<file path="src/rtl/muldiv_unit.sv">
// muldiv_unit: iterative RV32M multiply/divide unit for the execute stage.
//
// Multiplies use radix-2 shift-add and divides use restoring shift-subtract.
// Both work on operand magnitudes, one bit per cycle for WIDTH cycles.
// The sign is applied to the finished product, quotient or remainder.
// Divide-by-zero and signed overflow resolve in IDLE and skip the iterations.
//
// Optional feature macro: MULDIV_FAST_MUL_EN
//   Defined   : multiply ops use a single-cycle combinational multiplier
//               and complete one cycle after the start.
//   Undefined : every op uses the iterative datapath, and no hardware
//               multiplier is inferred.
//
// Ports:
//   Clk_i     core clock; all state changes on posedge
//   Rst_n_i   synchronous active-low reset
//   Start_i   start request, taken only while Busy_o is low
//   Op_i      RV32M funct3 (MUL, MULH, MULHSU, MULHU, DIV, DIVU, REM, REMU)
//   A_i, B_i  rs1 / rs2 operands
//   Rd_i      destination register index
//   Flush_i   abort the in-flight operation
//   Busy_o    operation in progress; the core stalls on it
//   Done_o    one-cycle write-enable pulse for the register file
//   Rd_o      latched destination index
//   Result_o  result; valid while Done_o is high, held until the next Done_o
module muldiv_unit #(
  parameter int WIDTH          = 32,
  parameter int REG_ADDR_WIDTH = 5
) (
  input  logic                      Clk_i,
  input  logic                      Rst_n_i,
  input  logic                      Start_i,
  input  logic [2:0]                Op_i,
  input  logic [WIDTH-1:0]          A_i,
  input  logic [WIDTH-1:0]          B_i,
  input  logic [REG_ADDR_WIDTH-1:0] Rd_i,
  input  logic                      Flush_i,
  output logic                      Busy_o,
  output logic                      Done_o,
  output logic [REG_ADDR_WIDTH-1:0] Rd_o,
  output logic [WIDTH-1:0]          Result_o
);

  localparam int CNT_W = (WIDTH > 1) ? $clog2(WIDTH) : 1;
  localparam logic [CNT_W-1:0] LAST_CNT = CNT_W'(WIDTH - 1);

  typedef enum logic [1:0] {IDLE, CALC, DONE} state_t;

  state_t                    state, state_next;
  logic [2:0]                op_q;
  logic [REG_ADDR_WIDTH-1:0] rd_q;
  logic [WIDTH-1:0]          opb_q;
  logic [2*WIDTH-1:0]        acc_q;
  logic                      neg_res_q;
  logic                      neg_rem_q;
  logic [CNT_W-1:0]          cnt_q;
  logic [WIDTH-1:0]          result_q;

  logic                      a_signed, b_signed, a_neg, b_neg;
  logic [WIDTH-1:0]          a_mag, b_mag;
  logic                      div_zero, div_ovf, special, accept;
  logic                      fast_sel;
  logic [2*WIDTH-1:0]        fast_prod;
  logic [WIDTH:0]            mul_sum, div_shift, div_diff;
  logic [2*WIDTH-1:0]        mul_next, div_next;
  logic [2*WIDTH-1:0]        prod_signed;
  logic [WIDTH-1:0]          quo_signed, rem_signed, final_res;

  // Operand decode for a new request: signedness, magnitudes, special cases
  always_comb begin
    a_signed = (Op_i == 3'b001) || (Op_i == 3'b010) || (Op_i == 3'b100) || (Op_i == 3'b110);
    b_signed = (Op_i == 3'b001) || (Op_i == 3'b100) || (Op_i == 3'b110);
    a_neg    = a_signed & A_i[WIDTH-1];
    b_neg    = b_signed & B_i[WIDTH-1];
    a_mag    = a_neg ? -A_i : A_i;
    b_mag    = b_neg ? -B_i : B_i;
    div_zero = Op_i[2] && (B_i == '0);
    div_ovf  = Op_i[2] && !Op_i[0] && (A_i == {1'b1, {(WIDTH-1){1'b0}}}) && (B_i == '1);
    special  = div_zero || div_ovf;
    accept   = Start_i && !Flush_i;
  end

`ifdef MULDIV_FAST_MUL_EN
  // Sign-extended operands make the low 2*WIDTH product bits correct for every multiply op
  logic [2*WIDTH-1:0] fast_a, fast_b;
  always_comb begin
    fast_a    = {{WIDTH{a_neg}}, A_i};
    fast_b    = {{WIDTH{b_neg}}, B_i};
    fast_prod = fast_a * fast_b;
    fast_sel  = !Op_i[2];
  end
`else
  always_comb begin
    fast_prod = '0;
    fast_sel  = 1'b0;
  end
`endif

  // One iteration step. acc_q holds {partial product, multiplier} when multiplying.
  // It holds {remainder, dividend/quotient} when dividing.
  always_comb begin
    mul_sum   = {1'b0, acc_q[2*WIDTH-1:WIDTH]} + {1'b0, (acc_q[0] ? opb_q : {WIDTH{1'b0}})};
    mul_next  = {mul_sum, acc_q[WIDTH-1:1]};
    div_shift = {acc_q[2*WIDTH-1:WIDTH], acc_q[WIDTH-1]};
    div_diff  = div_shift - {1'b0, opb_q};
    div_next  = {(div_diff[WIDTH] ? div_shift[WIDTH-1:0] : div_diff[WIDTH-1:0]),
                 acc_q[WIDTH-2:0], ~div_diff[WIDTH]};
  end

  // Sign correction and result selection from the finished accumulator
  always_comb begin
    prod_signed = neg_res_q ? -acc_q : acc_q;
    quo_signed  = neg_res_q ? -acc_q[WIDTH-1:0] : acc_q[WIDTH-1:0];
    rem_signed  = neg_rem_q ? -acc_q[2*WIDTH-1:WIDTH] : acc_q[2*WIDTH-1:WIDTH];
    final_res   = '0;
    if (op_q[2])
      final_res = op_q[1] ? rem_signed : quo_signed;
    else if (op_q[1:0] == 2'b00)
      final_res = prod_signed[WIDTH-1:0];
    else
      final_res = prod_signed[2*WIDTH-1:WIDTH];
  end

  // State register
  always_ff @(posedge Clk_i) begin
    if (!Rst_n_i)
      state <= IDLE;
    else
      state <= state_next;
  end

  // Next-state logic
  always_comb begin
    state_next = state;
    case (state)
      IDLE: if (accept) state_next = (special || fast_sel) ? DONE : CALC;
      CALC: begin
        if (Flush_i)
          state_next = IDLE;
        else if (cnt_q == LAST_CNT)
          state_next = DONE;
      end
      DONE:    state_next = IDLE;
      default: state_next = IDLE;
    endcase
  end

  // Datapath. Special cases preload the accumulator so that the uncorrected
  // quotient/remainder halves already hold the architectural result.
  always_ff @(posedge Clk_i) begin
    if (!Rst_n_i) begin
      op_q      <= '0;
      rd_q      <= '0;
      opb_q     <= '0;
      acc_q     <= '0;
      neg_res_q <= 1'b0;
      neg_rem_q <= 1'b0;
      cnt_q     <= '0;
      result_q  <= '0;
    end else begin
      case (state)
        IDLE: begin
          if (accept) begin
            op_q      <= Op_i;
            rd_q      <= Rd_i;
            opb_q     <= b_mag;
            cnt_q     <= '0;
            neg_res_q <= 1'b0;
            neg_rem_q <= 1'b0;
            if (fast_sel)
              acc_q <= fast_prod;
            else if (div_zero)
              acc_q <= {A_i, {WIDTH{1'b1}}};
            else if (div_ovf)
              acc_q <= {{WIDTH{1'b0}}, A_i};
            else begin
              acc_q     <= {{WIDTH{1'b0}}, a_mag};
              neg_res_q <= a_neg ^ b_neg;
              neg_rem_q <= a_neg;
            end
          end
        end
        CALC: begin
          acc_q <= op_q[2] ? div_next : mul_next;
          cnt_q <= (cnt_q == LAST_CNT) ? '0 : cnt_q + CNT_W'(1);
        end
        DONE:    result_q <= final_res;
        default: ;
      endcase
    end
  end

  // Outputs
  always_comb begin
    Busy_o   = (state != IDLE);
    Done_o   = (state == DONE);
    Rd_o     = rd_q;
    Result_o = (state == DONE) ? final_res : result_q;
  end

endmodule

</file>
<file path="config.mk">
export PLATFORM = asap7
export DESIGN_NAME = muldiv_unit
export DESIGN_NICKNAME = d
export VERILOG_FILES = /design/src/rtl/muldiv_unit.sv
export SDC_FILE = /design/constraint.sdc
export NUM_CORES = 1
export LEC_CHECK = 0
export ABC_AREA = 1
export BUFFER_PORTS_ARGS = -buffer_cell BUFx2_ASAP7_75t_R
export CORE_ASPECT_RATIO = 0.6
export CORE_MARGIN = 3
export CORE_UTILIZATION = 40
export CORNER = TC
export CTS_CLUSTER_DIAMETER = 20
export DETAILED_ROUTE_END_ITERATION = 7
export PLACE_DENSITY = 0.63
export REMOVE_ABC_BUFFERS = 1
export SKIP_LAST_GASP = 1
export SYNTH_ARGS = -nofsm -noshare
export SYNTH_HDL_FRONTEND = slang
export SYNTH_SLANG_ARGS = --single-unit
</file>
<file path="constraint.sdc">
# times in ps, capacitances in fF
create_clock -name Clk_i -period 500 [get_ports Clk_i]
set_input_delay 50 -clock Clk_i [delete_from_list [all_inputs] [get_ports Clk_i]]
set_output_delay 50 -clock Clk_i [all_outputs]
set_load 5 [all_outputs]
</file>
==> results of run 1 <==
[power by group through the flow]
| stage | registers (uW) | clock network (uW) | logic, uW |
|---|---|---|---|
| after floorplan | 420 | 0 | 553 |
| after global placement | 407 | 0 | 682 |
| after detailed placement | 408 | 0 | 686 |
| after CTS | 396 | 442 | 712 |
| after global routing | 397 | 456 | 766 |
| final | 396 | 442 | 742 |
[cell type report]
class	instances	area (sq um)	share of cell area
clock buffer	21	5.95	0.0181
clock inverter	10	1.11	0.00337
inverter	321	14.6	0.0442
multi-input combinational	2135	229	0.696
sequential	145	42.7	0.130
tap	193	5.63	0.0171
timing repair buffer	341	30.1	0.0915
[routing by layer]
| layer | vias to the layer above | track usage | part of all wire |
|---|---|---|---|
| M4 | 269 | 0.0857 | 0.22 |
| M2 | 14460 | 0.253 | 0.37 |
| M6 | 0 | 0 | 0.0024 |
| M5 | 22 | 0.0239 | 0.034 |
| M1 | 9605 | - | - |
| M7 | - | 0 | 0 |
| M3 | 2430 | 0.165 | 0.38 |
[kinds of logic after synthesis]
family	count (synthesis)
compound gates	1034
simple gates	921
buf+inv	493
xor+xnor	174
flops	145
fa+ha+maj	6
[worst max-delay path: cells and delay by family (launching register included)]
family | cells | cell delay [ps]
DFF | 1 | 57
buffers and inverters | 5 | 99
and+or+nand+nor | 7 | 176
AOI/OAI and AO/OA | 5 | 111
[metrics by stage]
| step | power [uW] | TNS [ps] | instances | hold WS [ps] | utilization |
|---|---|---|---|---|---|
| 3_3_place_gp | 1090 | 0 | 3016 | 65.0 | 0.420 |
| 2_1_floorplan | 972 | -70353 | 2601 | 52.8 | - |
| 3_5_place_dp | 1090 | 0 | 3016 | 64.3 | 0.420 |
| 4_1_cts | 1550 | -47.3 | 3115 | 0.692 | 0.441 |
| 6_report | 1580 | -13.5 | 3166 | 6.06 | 0.449 |
| 5_1_grt | 1620 | -173 | 3166 | 2.55 | 0.449 |
[path summary, 6_finish.rpt]
check / endpoint / from / slack [ps]
worst max-delay path: acc_q[57] / acc_q[0] / -7
worst min-delay path: state[1] / Flush_i / 6
worst max register to register: acc_q[57] / acc_q[0] / -7
worst min register to register: result_q[26] / result_q[26] / 66
[what timing repair did]
action                                 in CTS  in global routing
setup buffers                              55                 54
pin swaps                                  36                 61
gates resized for setup                    64                 51
hold buffers                               13                  1
endpoints found under the hold margin       8                  1
gates cloned                                0                  0
setup endpoints to repair                  30                 56
[cell usage after synthesis, types with 2 or more instances]
cell / count
INVx1: 309
AO21x1: 300
AOI21x1: 263
OAI21x1: 257
NOR2x1: 243
NAND2x1: 224
OA21x2: 162
DFFHQNx1: 145
AND2x2: 130
BUFx2: 125
XOR2x2: 120
AND3x1: 105
OR3x1: 74
XNOR2x2: 40
AND4x1: 37
NAND2x2: 26
NAND3x1: 23
AOI211x1: 22
BUFx6f: 21
OA211x2: 15
OR2x2: 15
BUFx3: 14
OR4x1: 14
INVx2: 10
NOR2x2: 10
XNOR2x1: 10
AOI221x1: 8
NOR3x1: 8
AND2x4: 6
BUFx4f: 5
MAJx2: 4
XOR2x1: 4
AND5x1: 3
AOI22x1: 3
BUFx12f: 3
BUFx4: 3
AND3x4: 2
AO32x1: 2
FAx1: 2
INVx3: 2
[sequential cells by signal, summed over array words and instances, names as in the netlist]
name       count
state          2
opb_q         32
neg_rem_q      1
result_q      32
neg_res_q      1
acc_q         64
Rd_o           5
cnt_q          5
op_q           3
==> results.cfg, run 1 <==
[final_layout]
antennaDiodeCount = 0
postLayoutCellArea_sq_um = 329
fill_cells = 3787
final_cell_mix = 300 x AO21x1, 291 x INVx1, 263 x AOI21x1
fin_nets = 3039
drive_above_1_share = 0.333
final_common_cell = AO21x1
syn_to_final_growth_pct = 10.2

[floorplan]
rows = 77
die_area_sq_um = 1120
core_sq_um = 733
fp.dieH_um = 27.2
start_util = 0.408
fp.dieW_um = 41.3
ioPinCount = 115

[place]
numPortBuffers = 114
gp_congestion = 0.672
placedInstanceArea_sq_um = 308
pre_cts_ws_ps = 35.8
hpwl_um = 8340

[synth]
synthAdderAreaFrac = 0.00312
synthDistinctLibCells = 44
synth_top_flop_cell = DFFHQNx1
synth.avg_cell_area_sq_um = 0.108
ys_seq_elements = 145
synth_top_area_frac = 0.141
synth_xor_area_frac = 0.0940
ys_top_cells_by_area = DFFHQNx1 14%, AOI21x1 10%, OAI21x1 10%
synthSimpleGateAreaFrac = 0.290
synth_compound_area_frac = 0.373
syn_area_sq_um = 299
ys_warn_count = 1
syn_inst = 2773
synth_comb_area_leader = compound AO/OA/AOI/OAI gates
yosysTopAreaCell = DFFHQNx1
yosysSeqAreaShare = 0.141
async_flop_share = 0

[critical_path]
path_class = reg2reg
arrival_ps = 576
cp_common_cell = NAND2x1
worstSetupStartpointType = flip-flop
crit_required_ps = 570
path_cells = BUFx3 -> BUFx3 -> INVx1 -> BUFx6f -> AO21x1 -> NAND2x1 -> NOR2x1 -> NAND2x1 -> INVx1 -> NAND2x1 -> NAND2x1 -> AOI21x1 -> NAND2x1 -> AND2x2 -> OAI21x1 -> OAI21x1 -> AOI21x1
worstPathMaxFanout = 42
cp-end-kind = flip-flop
reg2reg_depth = 17
slowest_stage = DFFHQNx1
cpPeakStageDelay_ps = 57

[sta]
slew_violations = 0
setup_viol = 5
worst_pin_slew_ps = 207
grt_setup_unrepaired = true
period_share = 1.01
relSlewSlack = 0.352
finClkSkew_ps = 9.90
fin_ws_ps = -6.70
timing.fmax_mhz = 1970
hold_viol = 0
min_period_ps = 507

[detailed_routing]
dr.pass1.iters = 4
wl_m3_um = 3860
drt_iter0_markers = 463
wl_m2_um = 3800
route.vias.total = 26786
drt_wl_total_um = 10300
m4_wirelength_um = 2250
wl_per_cell_um = 3.25
drc_errors = 0
via_per_inst = 8.46
route.antenna.remaining_nets = 0

[global_route]
grt_pass1_wl_um = 14400
track_usage = 0.106
grt_max_degree = 62
grt_pass1_vias = 22738
overflow = 0

[pwr]
p_clk_frac = 0.280
power_density_nw_per_um2 = 4800
p_switching_uw = 639
peakVddDrop_mv = 2.70
seq_power_share = 0.251
p_int_uw = 941
power_frac_comb = 0.469
p_leak_uw = 0.330
sw_frac_of_total = 0.404

[clock_tree]
cts_num_sinks = 145
cts_buffers = 17
clk_latency_ps = 87
cts_root_buf = BUFx8
htreeDepth = 4
cts.path.max_buffers = 2
cts_tree = built
clk_pin_slew_worst_paths_ps = 14

[job]
maxCapViolCount = 0

[min_path]
hold_path_depth = 3
hold_class = in2reg

[outcome]
violations = negative setup slack
outcome = finished, violations left
No activity file was read; power rests on OpenSTA's default activity.
==> run 2: changes to the inputs <==
--- a/config.mk
+++ b/config.mk
@@ -13,7 +13,7 @@
 export CORNER = TC
 export CTS_CLUSTER_DIAMETER = 20
 export DETAILED_ROUTE_END_ITERATION = 7
-export PLACE_DENSITY = 0.63
+export PLACE_DENSITY_LB_ADDON = 0.15
 export REMOVE_ABC_BUFFERS = 1
 export SKIP_LAST_GASP = 1
 export SYNTH_ARGS = -nofsm -noshare
==> results.cfg, run 2 (synthesis gave the netlist of run 1 again) <==
[sta]
grt_setup_unrepaired = true
period_share = 1.02
slew_violations = 0
worst_pin_slew_ps = 223
min_period_ps = 512
fin_ws_ps = -12.3
relSlewSlack = 0.302
finClkSkew_ps = 11.4
timing.fmax_mhz = 1950
hold_viol = 0
setup_viol = 9

[pwr]
p_switching_uw = 638
p_int_uw = 1010
power_density_nw_per_um2 = 5020
seq_power_share = 0.241
peakVddDrop_mv = 2.49
sw_frac_of_total = 0.387
p_leak_uw = 0.327
p_clk_frac = 0.307
power_frac_comb = 0.451

[final_layout]
seq_area_sq_um = 42.7
final_common_cell = AO21x1
antennaDiodeCount = 0
syn_to_final_growth_pct = 9.86
largest_reg_flops = 64
top_regs = acc_q (64), opb_q (32), result_q (32)
top_register = acc_q
postLayoutCellArea_sq_um = 328
fill_cells = 4039
multi_input_area_sq_um = 229
drive_above_1_share = 0.328
fin_nets = 3020
final_cell_mix = 300 x AO21x1, 293 x INVx1, 263 x AOI21x1

[floorplan]
start_util = 0.408
core_sq_um = 733
die_area_sq_um = 1120
rows = 77
ioPinCount = 115
fp.dieW_um = 41.3
fp.dieH_um = 27.2

[place]
placedInstanceArea_sq_um = 308
pre_cts_ws_ps = 19.5
hpwl_um = 8620
numPortBuffers = 114
gp_congestion = 0.656

[detailed_routing]
m4_wirelength_um = 1910
wl_m3_um = 4070
route.antenna.remaining_nets = 0
wl_m2_um = 4380
drt_iter0_markers = 419
route.vias.total = 26572
wl_per_cell_um = 3.39
drt_wl_total_um = 10700
drc_errors = 0
top_layer = M6
dr.pass1.iters = 4
via_per_inst = 8.44

[global_route]
grt_pass1_wl_um = 14900
track_usage = 0.111
grt_max_degree = 92
grt_pass1_vias = 22471
overflow = 0

[clock_tree]
clk_pin_slew_worst_paths_ps = 13
cts_buffers = 17
clk_latency_ps = 88
cts_num_sinks = 145
cts_tree = built
htreeDepth = 4
cts.path.max_buffers = 2
cts_root_buf = BUFx8

[min_path]
hold_class = in2reg

[critical_path]
slowest_stage = DFFHQNx1
cp-end-kind = output pin
crit_required_ps = 450
path_cells = AND3x4 -> AND3x4 -> AND2x4 -> AND2x4 -> NAND2x2 -> OAI21x1 -> BUFx3 -> NAND2x2 -> AND2x2 -> OA21x2 -> OAI21x1 -> NAND2x1 -> BUFx3
arrival_ps = 462
worstPathMaxFanout = 6
path_class = reg2out
cpPeakStageDelay_ps = 63
worstSetupStartpointType = flip-flop

[outcome]
outcome = finished, violations left
violations = negative setup slack

[job]
maxCapViolCount = 0
## run 2: cell count changes in the layout (fill, tap and decap cells not counted), moves of 3 or more
cell / change
BUFx6f: -4
AND3x2: -3
BUFx3: -15
NOR2x2: +3
BUFx24: +4
INVx2: -3
NOR2x1: -3
AND3x1: +4
## run 2: worst max-delay path: cells and delay by family (launching register included)
kind	cells	cell delay, ps
simple gates	8	182
buf+inv	2	65
compound gates	3	59
flops	1	63
## run 2: cell type report
type | instances | area share
clock buffers | 28 | 0.0237
clock inverters | 3 | 0.000755
inverters | 321 | 0.0443
multi-input cells | 2135 | 0.697
flip-flops and latches | 145 | 0.130
well taps | 193 | 0.0171
repair buffers | 322 | 0.0868
## run 2: repair_timing
item	CTS	global route
gates resized for setup	78	37
cloned	0	0
endpoints found under the hold margin	11	1
setup endpoints to repair	31	32
pin swaps	41	46
hold buffers	16	1
setup buffers	51	33
## run 2: stage by stage
stage               utilization  instances  total power, uW  hold WS [ps]  setup TNS, ps
CTS                       0.442       3112             1620         0.447           -147
finish                    0.448       3147             1650          10.1          -67.3
global placement          0.420       3015             1100          64.3              0
detailed placement        0.420       3015             1100          65.6              0
global route              0.448       3147             1690          4.35           -334
floorplan                     -       2601              972          52.8         -70353
## run 2: power by group through the flow
stage,sequential (uW),clock (uW),combinational [uW]
after detailed placement,409,0,690
after global placement,409,0,689
after floorplan,420,0,553
after CTS,398,507,718
after global routing,398,521,769
final,398,506,744
## run 2: worst paths after layout
check / startpoint / endpoint / slack (ps) / cells past startpoint
setup / recovery: acc_q[1] / Result_o[12] / -12 / 13
hold / removal: A_i[22] / acc_q[22] / 10 / 4
setup reg to reg: acc_q[35] / acc_q[55] / 13 / 16
hold reg to reg: result_q[24] / result_q[24] / 66 / 2
## run 2: per-layer routing
metal  vias up  track usage
M1        9567            -
M5           6       0.0230
M6           0      0.00160
M3        2090        0.174
M7           -            0
M2       14729        0.281
M4         180       0.0674
==> run 3: changes to the inputs <==
--- a/config.mk
+++ b/config.mk
@@ -5,10 +5,9 @@
 export SDC_FILE = /design/constraint.sdc
 export NUM_CORES = 1
 export LEC_CHECK = 0
-export ABC_AREA = 1
 export BUFFER_PORTS_ARGS = -buffer_cell BUFx2_ASAP7_75t_R
 export CORE_ASPECT_RATIO = 0.6
-export CORE_MARGIN = 3
+export CORE_MARGIN = 1
 export CORE_UTILIZATION = 40
 export CORNER = TC
 export CTS_CLUSTER_DIAMETER = 20
==> results.cfg, run 3 <==
[outcome]
outcome = finished, violations left
violations = negative setup slack

[pwr]
p_leak_uw = 0.315
peakVddDrop_mv = 2.06
power_density_nw_per_um2 = 5290

[clock_tree]
cts_root_buf = BUFx8
cts_num_sinks = 145
clk_pin_slew_worst_paths_ps = 14
htreeDepth = 4
clk_latency_ps = 88
cts_tree = built
cts.path.max_buffers = 2
cts_buffers = 17

[synth]
synth_most_common_cell = AO21x1
yosysTopAreaCell = DFFHQNx1
syn_area_sq_um = 267
ys_top_cells_by_area = DFFHQNx1 16%, XNOR2x2 15%, AO21x1 8.2%
yosysSeqAreaShare = 0.158
synth_top_flop_cell = DFFHQNx1
ys_seq_elements = 145
syn_inst = 2326
synth_top_area_frac = 0.158
synthDistinctLibCells = 40
ys_top_cells_by_count = 250 x AO21x1, 242 x XNOR2x2, 207 x AND2x2
synth.avg_cell_area_sq_um = 0.115
ys_warn_count = 1
async_flop_share = 0

[job]
maxCapViolCount = 0

[final_layout]
top_regs = acc_q (64), opb_q (32), result_q (32)
antennaDiodeCount = 0
largest_reg_flops = 64
final_common_cell = BUFx3
fin_nets = 2622
syn_to_final_growth_pct = 13.8
postLayoutCellArea_sq_um = 304
fill_cells = 3539
fin_cells = 2739
final_cell_mix = 265 x BUFx3, 247 x AO21x1, 242 x XNOR2x2
top_register = acc_q
drive_above_1_share = 0.519

[critical_path]
arrival_ps = 502
path_class = reg2out
worstPathMaxFanout = 7
crit_required_ps = 450
cp-end-kind = output pin
worstSetupStartpointType = flip-flop

[global_route]
grt_pass1_wl_um = 12400
grt_pass1_vias = 20128
grt_max_degree = 53
overflow = 0
track_usage = 0.132

[sta]
hold_viol = 0
worst_pin_slew_ps = 204
finClkSkew_ps = 12.0
slew_violations = 0
holdWs_ps = 6.94
min_period_ps = 552
period_share = 1.10
grt_setup_unrepaired = true
relSlewSlack = 0.362
setup_viol = 34
fin_ws_ps = -52.0
timing.fmax_mhz = 1810

[place]
gp_congestion = 0.635
placedInstanceArea_sq_um = 288
numPortBuffers = 114
hpwl_um = 7040
pre_cts_ws_ps = -10.2
placed_cells = 2660

[floorplan]
ioPinCount = 115
start_util = 0.407
core_sq_um = 657
rows = 73
fp.dieW_um = 35.4
fp.dieH_um = 22.0
die_area_sq_um = 778

[detailed_routing]
route.antenna.remaining_nets = 0
route.vias.total = 24250
drt_iter0_markers = 574
via_per_inst = 8.85
dr.pass1.iters = 4
wl_per_cell_um = 3.23
drt_wl_total_um = 8840
drc_errors = 0

[min_path]
hold_class = in2reg
==> run 3: cell types whose count changed after synthesis, sizes merged, moves of 28 or more <==
cell   before  now
OR2        15   48
NOR2      253   78
OA211      15  123
MAJ         4   33
AND2      136  207
AOI21     263   33
XNOR2      50  242
AO21      300  250
AO32        2   30
OAI21     257   43
NAND2     250  177
XOR2      124   43
INV       321  110
==> run 3: timing repair <==
item / 4_1_cts / 5_1_grt
setup buffers: 30 / 7
pin swaps: 29 / 9
gates cloned: 0 / 0
endpoints found under the hold margin: 11 / 0
hold buffers: 11 / 0
resized for setup: 89 / 20
setup endpoints to repair: 37 / 44
==> run 3: per-stage QoR <==
stage / util / TNS, ps / power [uW]
after global routing: 0.462 / -1630 / 1650
after global placement: 0.439 / -13.4 / 1130
after floorplan: - / -41152 / 964
final: 0.462 / -1270 / 1610
after detailed placement: 0.439 / -22.4 / 1140
after CTS: 0.460 / -1369 / 1600
==> run 3: worst max-delay path: stages, from the launching register on <==
cell and delay (ps):
DFFHQNx3 66, AND5x2 41, AND3x1 32, AND3x4 32
AND4x2 43, BUFx6f 24, AO21x1 21, XNOR2x2 35
AO221x1 29, OA211x2 37, AO21x1 26, BUFx3 26
==> run 3: final timing paths <==
path,start,end,slack (ps),cells after the start
setup reg to reg,acc_q[32],acc_q[55],-6,15
setup / recovery,acc_q[0],Result_o[14],-52,11
hold reg to reg,result_q[22],result_q[22],68,2
hold / removal,Op_i[2],op_q[2],7,2
==> run 3: routing by layer <==
metal	global-route usage	share of wire	up-vias	wire length, um
M1	-	-	8685	-
M2	0.349	0.44	13517	3880
M3	0.224	0.41	1898	3650
M4	0.0541	0.13	146	1180
M5	0.0164	0.014	4	128
M6	0	0.00011	0	1
M7	0	0	-	0
==> run 3: kinds of logic (layout without fill, tap and decap cells) <==
logic type,count (synthesis),in the layout,share of synthesized area
flip-flops,145,145,0.158
AO/OA/AOI/OAI,729,729,0.301
adder cells (fa/ha/maj),35,35,0.0177
AND/OR/NAND/NOR,824,824,0.280
buffers and inverters,308,538,0.0721
XOR/XNOR,285,285,0.171
==> run 3: power by group <==
group / internal [uW] / switching, uW
clock: 273 / 169
combinational: 397 / 372
sequential: 373 / 21.4
==> run 3: layout make-up <==
cell class / instances / area [sq um] / share of cell area
Clock buffer: 23 / 6.37 / 0.0210
Clock inverter: 8 / 0.583 / 0.00192
Inverter: 110 / 4.83 / 0.0159
Multi-Input combinational cell: 1873 / 208 / 0.685
Sequential cell: 145 / 42.4 / 0.140
Tap cell: 183 / 5.34 / 0.0176
Timing Repair Buffer: 397 / 36.2 / 0.119
